===== config.mk =====
export PLATFORM = asap7
export DESIGN_NAME = mem_sweep_gen
export DESIGN_NICKNAME = d
export VERILOG_FILES = /design/src/rtl/mem_sweep_gen_pkg.sv /design/src/rtl/mem_sweep_gen_addr_ctr.sv /design/src/rtl/mem_sweep_gen.sv
export SDC_FILE = /design/constraint.sdc
export NUM_CORES = 1
export LEC_CHECK = 0
export BUFFER_PORTS_ARGS = -buffer_cell BUFx3_ASAP7_75t_R
export CORE_MARGIN = 1.5
export CORE_UTILIZATION = 25
export CORNER = TC
export DETAILED_ROUTE_END_ITERATION = 7
export GPL_TIMING_DRIVEN = 0
export PLACE_DENSITY = 0.42
export SLEW_MARGIN = 0
export SYNTH_ARGS = -nofsm -noshare
export SYNTH_HDL_FRONTEND = slang
export SYNTH_SLANG_ARGS = --single-unit

===== constraint.sdc =====
# times in ps, capacitances in fF
create_clock -name clk -period 1060 [get_ports clk]
set_input_delay 159 -clock clk [delete_from_list [all_inputs] [get_ports clk]]
set_output_delay 159 -clock clk [all_outputs]
set_load 5 [all_outputs]

===== src/rtl/mem_sweep_gen_pkg.sv =====
// Shared types and helpers for the strided memory sweep engine.
// Mode/state encodings and window-length arithmetic live here.
package mem_sweep_pkg;

    localparam int ERRCNT_W = 16;

    typedef enum logic [1:0] {
        M_READ  = 2'd0,
        M_FILL  = 2'd1,
        M_CHECK = 2'd2,
        M_WRAP  = 2'd3
    } mode_t;

    typedef enum logic [2:0] {
        S_IDLE,
        S_FILL,
        S_READ,
        S_DRAIN,
        S_FIN
    } state_t;

    function automatic int unsigned sweep_len(
        input int unsigned base,
        input int unsigned limit,
        input int unsigned stride
    );
        if (stride == 0 || limit < base) return 1;
        return (limit - base) / stride + 1;
    endfunction

endpackage


===== src/rtl/mem_sweep_gen_addr_ctr.sv =====
// Strided window address counter shared by the write and read phases.
// Termination is by index, so an unreachable LIMIT truncates cleanly.
module sweep_addr_ctr
    import mem_sweep_pkg::*;
#(
    parameter int          AW     = 32,
    parameter int unsigned BASE   = 0,
    parameter int unsigned LIMIT  = 64,
    parameter int unsigned STRIDE = 4
) (
    input  logic          clk,
    input  logic          nrst,
    input  logic          clr,
    input  logic          inc,
    output logic [AW-1:0] addr,
    output logic          last
);

    localparam int unsigned N  = sweep_len(BASE, LIMIT, STRIDE);
    localparam int          KW = (N > 1) ? $clog2(N) : 1;

    logic [KW-1:0] k;

    always_ff @(posedge clk or posedge nrst) begin
        if (nrst) begin
            addr <= AW'(BASE);
            k    <= '0;
        end else if (clr) begin
            addr <= AW'(BASE);
            k    <= '0;
        end else if (inc) begin
            addr <= addr + AW'(STRIDE);
            k    <= k + KW'(1);
        end
    end

    assign last = (k == KW'(N - 1));

endmodule


===== src/rtl/mem_sweep_gen.sv =====
// Memory sweep engine: read sweep, pattern fill, fill-then-verify
// and wrapping read over a strided address window.
module mem_sweep_gen
    import mem_sweep_pkg::*;
#(
    parameter int          AW     = 32,
    parameter int          DW     = 32,
    parameter int unsigned BASE   = 0,
    parameter int unsigned LIMIT  = 64,
    parameter int unsigned STRIDE = 4,
    parameter int          RD_LAT = 1
) (
    input  logic                clk,
    input  logic                nrst,
    input  logic                start,
    input  logic                stop,
    input  logic [1:0]          mode,
    input  logic [DW-1:0]       seed,
    output logic                busy,
    output logic                done,
    output logic [AW-1:0]       raddress,
    output logic [AW-1:0]       waddress,
    output logic                wr,
    output logic [DW-1:0]       datain,
    input  logic [DW-1:0]       dataout,
    output logic                err,
    output logic [ERRCNT_W-1:0] err_count,
    output logic [AW-1:0]       err_addr
);

    if (LIMIT < BASE) begin : g_bad_window
        $error("mem_sweep_gen: LIMIT must be >= BASE");
    end
    if (STRIDE == 0) begin : g_bad_stride
        $error("mem_sweep_gen: STRIDE must be > 0");
    end
    if (RD_LAT < 1) begin : g_bad_lat
        $error("mem_sweep_gen: RD_LAT must be >= 1");
    end

    localparam int DCW = (RD_LAT > 1) ? $clog2(RD_LAT) : 1;

    function automatic logic [DW-1:0] pat(
        input logic [DW-1:0] s,
        input logic [AW-1:0] a
    );
        return s + DW'(a);
    endfunction

    state_t        state;
    mode_t         mode_q;
    logic [DW-1:0] seed_q;
    logic [DCW-1:0] dcnt;

    logic [AW-1:0] ctr_addr;
    logic [AW-1:0] nxt;
    logic          last;
    logic          ctr_clr;
    logic          ctr_inc;
    logic          go;
    logic          halt;
    logic          is_fill;

    assign go      = (state == S_IDLE) && start && !stop;
    assign halt    = (state != S_IDLE) && stop;
    assign nxt     = ctr_addr + AW'(STRIDE);
    assign is_fill = (mode_t'(mode) == M_FILL) ||
                     (mode_t'(mode) == M_CHECK);

    // Rewind for CHECK's read-back and for every WRAP pass.
    assign ctr_clr = go || (!halt && last &&
                     ((state == S_FILL && mode_q == M_CHECK) ||
                      (state == S_READ && mode_q == M_WRAP)));
    assign ctr_inc = !halt && !last &&
                     (state == S_FILL || state == S_READ);

    sweep_addr_ctr #(
        .AW     (AW),
        .BASE   (BASE),
        .LIMIT  (LIMIT),
        .STRIDE (STRIDE)
    ) u_ctr (
        .clk  (clk),
        .nrst (nrst),
        .clr  (ctr_clr),
        .inc  (ctr_inc),
        .addr (ctr_addr),
        .last (last)
    );

    always_ff @(posedge clk or posedge nrst) begin
        if (nrst) begin
            state    <= S_IDLE;
            mode_q   <= M_READ;
            seed_q   <= '0;
            dcnt     <= '0;
            busy     <= 1'b0;
            done     <= 1'b0;
            wr       <= 1'b0;
            datain   <= '0;
            raddress <= AW'(BASE);
            waddress <= AW'(BASE);
        end else begin
            done <= 1'b0;
            if (halt) begin
                state <= S_IDLE;
                busy  <= 1'b0;
                wr    <= 1'b0;
            end else begin
                unique case (state)
                    S_IDLE: if (go) begin
                        mode_q <= mode_t'(mode);
                        seed_q <= seed;
                        busy   <= 1'b1;
                        if (is_fill) begin
                            state    <= S_FILL;
                            wr       <= 1'b1;
                            waddress <= AW'(BASE);
                            datain   <= pat(seed, AW'(BASE));
                        end else begin
                            state    <= S_READ;
                            raddress <= AW'(BASE);
                        end
                    end
                    S_FILL: if (!last) begin
                        waddress <= nxt;
                        datain   <= pat(seed_q, nxt);
                    end else begin
                        wr <= 1'b0;
                        if (mode_q == M_CHECK) begin
                            state    <= S_READ;
                            raddress <= AW'(BASE);
                        end else begin
                            state <= S_FIN;
                            busy  <= 1'b0;
                            done  <= 1'b1;
                        end
                    end
                    S_READ: if (!last) begin
                        raddress <= nxt;
                    end else if (mode_q == M_WRAP) begin
                        raddress <= AW'(BASE);
                    end else if (mode_q == M_CHECK) begin
                        state <= S_DRAIN;
                        dcnt  <= '0;
                    end else begin
                        state <= S_FIN;
                        busy  <= 1'b0;
                        done  <= 1'b1;
                    end
                    S_DRAIN: if (dcnt == DCW'(RD_LAT - 1)) begin
                        state <= S_FIN;
                        busy  <= 1'b0;
                        done  <= 1'b1;
                    end else begin
                        dcnt <= dcnt + DCW'(1);
                    end
                    S_FIN:   state <= S_IDLE;
                    default: state <= S_IDLE;
                endcase
            end
        end
    end

    // Expected-data pipeline: each entry exits as its read data arrives.
    logic [RD_LAT-1:0] pv;
    logic [DW-1:0]     pe [RD_LAT];
    logic [AW-1:0]     pa [RD_LAT];
    logic              push;
    logic              hit;

    assign push = (state == S_READ) && (mode_q == M_CHECK);
    assign hit  = !halt && pv[RD_LAT-1] &&
                  (dataout != pe[RD_LAT-1]);

    always_ff @(posedge clk or posedge nrst) begin
        if (nrst) begin
            pv        <= '0;
            err       <= 1'b0;
            err_count <= '0;
            err_addr  <= '0;
            for (int i = 0; i < RD_LAT; i++) begin
                pe[i] <= '0;
                pa[i] <= '0;
            end
        end else begin
            if (halt || go) begin
                pv <= '0;
            end else begin
                pv[0] <= push;
                for (int i = 1; i < RD_LAT; i++) pv[i] <= pv[i-1];
            end
            pe[0] <= pat(seed_q, raddress);
            pa[0] <= raddress;
            for (int i = 1; i < RD_LAT; i++) begin
                pe[i] <= pe[i-1];
                pa[i] <= pa[i-1];
            end
            if (go) begin
                err       <= 1'b0;
                err_count <= '0;
                err_addr  <= '0;
            end else if (hit) begin
                err <= 1'b1;
                if (err_count != '1)
                    err_count <= err_count + ERRCNT_W'(1);
                if (!err)
                    err_addr <= pa[RD_LAT-1];
            end
        end
    end

endmodule


==> metrics.txt <==
Die Area=1180 sq um; outcome=completed; DR WL M3=3.55 mm; end point of the critical path=datain[21]; Layout Cells excl Fill=2470; GPL Wtd Cong=0.585; CTS clk-pin slew, worst paths=16 ps; critical path fanouts, max=10; grt ovf=0; global-route wire length before repair=10.7 mm; dpl hpwl=6.05 mm; post-synth top area share=43.2%; top cells by area, synth=DFFASRHQNx1 (43%), XNOR2x2 (6.0%), XOR2x2 (5.0%); total power per unit cell area=5040 nW/um^2; Starting DRT DRC Count=416; Post-DRT Antenna Nets=0; Final Cycle Share=57.0%; commonest cells in the netlist=DFFASRHQNx1 (280), INVx1 (200), NAND2x1 (130); RSZ-0062 raised after global routing=no; ratio of cells with drive above 1 in the final layout=39.3%; hold_ws=56.6 ps; peak supply drop=1.37 mV; synth warn=1; max_cap viols=0; largest net degree at the start of global routing=56; dominant cell type by area after synthesis=DFFASRHQNx1; Clock Latency Late Sink=92 ps; Post-Synthesis Cells=1652; Clock Skew=10.1 ps; CTS tree=built; placed cell count=2439; headroom to the max-slew limit=56.1%; number of global-route vias before repair=15700; leak pwr=231 nW; clock root buffer=BUFx8; WS Path Type=flop to flop; area added between synthesis and finish=19.8%; final WL=7.59 mm; Chip Width=34.4 um; Starting Density=25.3%; Max Used Layer=M7; Yosys reg bits=280; R2R cell count=14; Core ar.=972 sq um; vias post-DR=17900; DR vias/cell=7.24; r2r setup slk=456 ps; diode count=0; Cell Rows=115; WP data required=1126 ps; final setup fails=0; CTS Buffer Depth=3; fmax=1.66 GHz; Setup Buffers After CTS=0; min cycle time layout=604 ps; port bufs=214; Final WS setup=456 ps; Netlist Area Pre-Place=246 sq um; Async S/R FF share, synth=100%; CTS Buf Count=19; sequential area share after synthesis=43.2%; routed len/inst=3.07 um; r2r startpoint=u_ctr.addr[5]; Fin. Hold Viols=0; Slew Viols, Final=0; M2 wire length=3.24 mm; post-layout util=30.3%; Hold-fix buffers, CTS=0; Fin Setup TNS=0 ps; final net count=2242; FF-to-FF End=datain[21]; Total GRT Usage=7.46%; router iterations before antenna repair=4; DIE HEIGHT=34.4 um; CTS Sinks=280; H-tree depth=1; CP endpoint kind=flop; Yosys cell types=43; CP arrival=670 ps; CP Launch Point=u_ctr.addr[5]; Filler cells=4600; Main synth FF type=DFFASRHQNx1; most numerous cell in the Yosys netlist=DFFASRHQNx1; DP Worst Slack=464 ps; startpoint types=flop; I/O pin cnt=218; M4 Wirelength=558 um; Hold Path Class=flop to flop; Mean Syn Cell Area=0.149 sq um; # resized after CTS=0; actual slew at the worst max-slew pin=141 ps; DRC Markers=0
## logic make-up after synthesis
group,after synthesis,synth area share (%)
compound gates,394,19.5
xor+xnor,170,11.1
fa+ha+maj,45,2.40
buf+inv,311,6.91
flops,280,43.2
other cells,2,0.0356
simple gates,450,16.9
## power by group
part | switching [mW] | internal (mW) | total [mW]
clock network | 0.117 | 0.132 | 0.249
logic | 0.469 | 0.366 | 0.835
registers | 0.0428 | 0.357 | 0.400
## worst min path at each step
| stage | startpoint | to | slack (ps) | cells after the start |
|---|---|---|---|---|
| final | waddress[27] | waddress[27] | 57 | 1 |
| after global routing | waddress[30] | waddress[30] | 58 | 1 |
| after CTS | waddress[27] | waddress[27] | 57 | 1 |
| after detailed placement | waddress[27] | waddress[27] | 58 | 1 |
| after global placement | waddress[10] | waddress[10] | 58 | 1 |
| after floorplan | waddress[3] | waddress[3] | 55 | 1 |
## layout make-up
class | instances | area [sq um] | share of cell area, %
plain buffers | 111 | 8.22 | 2.79
clock buffers | 25 | 6.56 | 2.23
clock inverters | 6 | 0.496 | 0.168
inverters | 200 | 8.79 | 2.99
multi-input cells | 1059 | 123 | 41.6
flip-flops and latches | 280 | 106 | 36.1
well taps | 288 | 8.40 | 2.85
tie cells | 282 | 12.3 | 4.19
repair buffers | 219 | 20.9 | 7.10
## critical path, cell delays in order (launching register included)
cell and delay [ps]:
DFFASRHQNx1 83, OR5x1 61, BUFx3 32, OR3x1 44
BUFx3 35, BUFx3 33, OR4x1 44, NAND3x1 43
NAND2x1 15, OR2x2 25, OR3x1 31, OAI21x1 33
XNOR2x2 43, OA211x2 35, AOI21x1 15
## state kept, by name (all words and copies together), names as in the netlist
register and flops:
wr 1, seed_q 32, pv 1, err 1, busy 1, raddress 31, state 3, err_addr 31
mode_q 2, done 1, u_ctr.k 5, pa 31, waddress 30, u_ctr.addr 30, pe 32, err_count 16
datain 32
## routing by layer
metal  vias to the layer above  global-route usage [%]
M1                        6320                       -
M2                       10400                    18.2
M3                         924                    14.6
M4                         193                    1.96
M5                           2                    1.59
M6                           2                       0
M7                           -                       0
## per-stage QoR
stage / instance area, sq um / total power [mW]
floorplan: 258 / 1.06
global placement: 285 / 1.24
detailed placement: 287 / 1.24
CTS: 294 / 1.50
global route: 294 / 1.54
finish: 294 / 1.48
## placed cells by master, fill, tap and decap left out, types with 41 or more instances in the layout
| cell | instances |
|---|---|
| OAI22x1 | 82 |
| DFFASRHQNx1 | 280 |
| OA21x2 | 86 |
| AND3x1 | 45 |
| XNOR2x2 | 92 |
| AO21x1 | 62 |
| OR3x1 | 57 |
| INVx1 | 199 |
| OA211x2 | 60 |
| BUFx3 | 218 |
| OR2x2 | 73 |
| XOR2x2 | 76 |
| BUFx2 | 108 |
| TIEHIx1 | 280 |
| AND2x2 | 41 |
| NAND2x1 | 130 |
| MAJx2 | 45 |
Power figures use the tool's default switching activity.
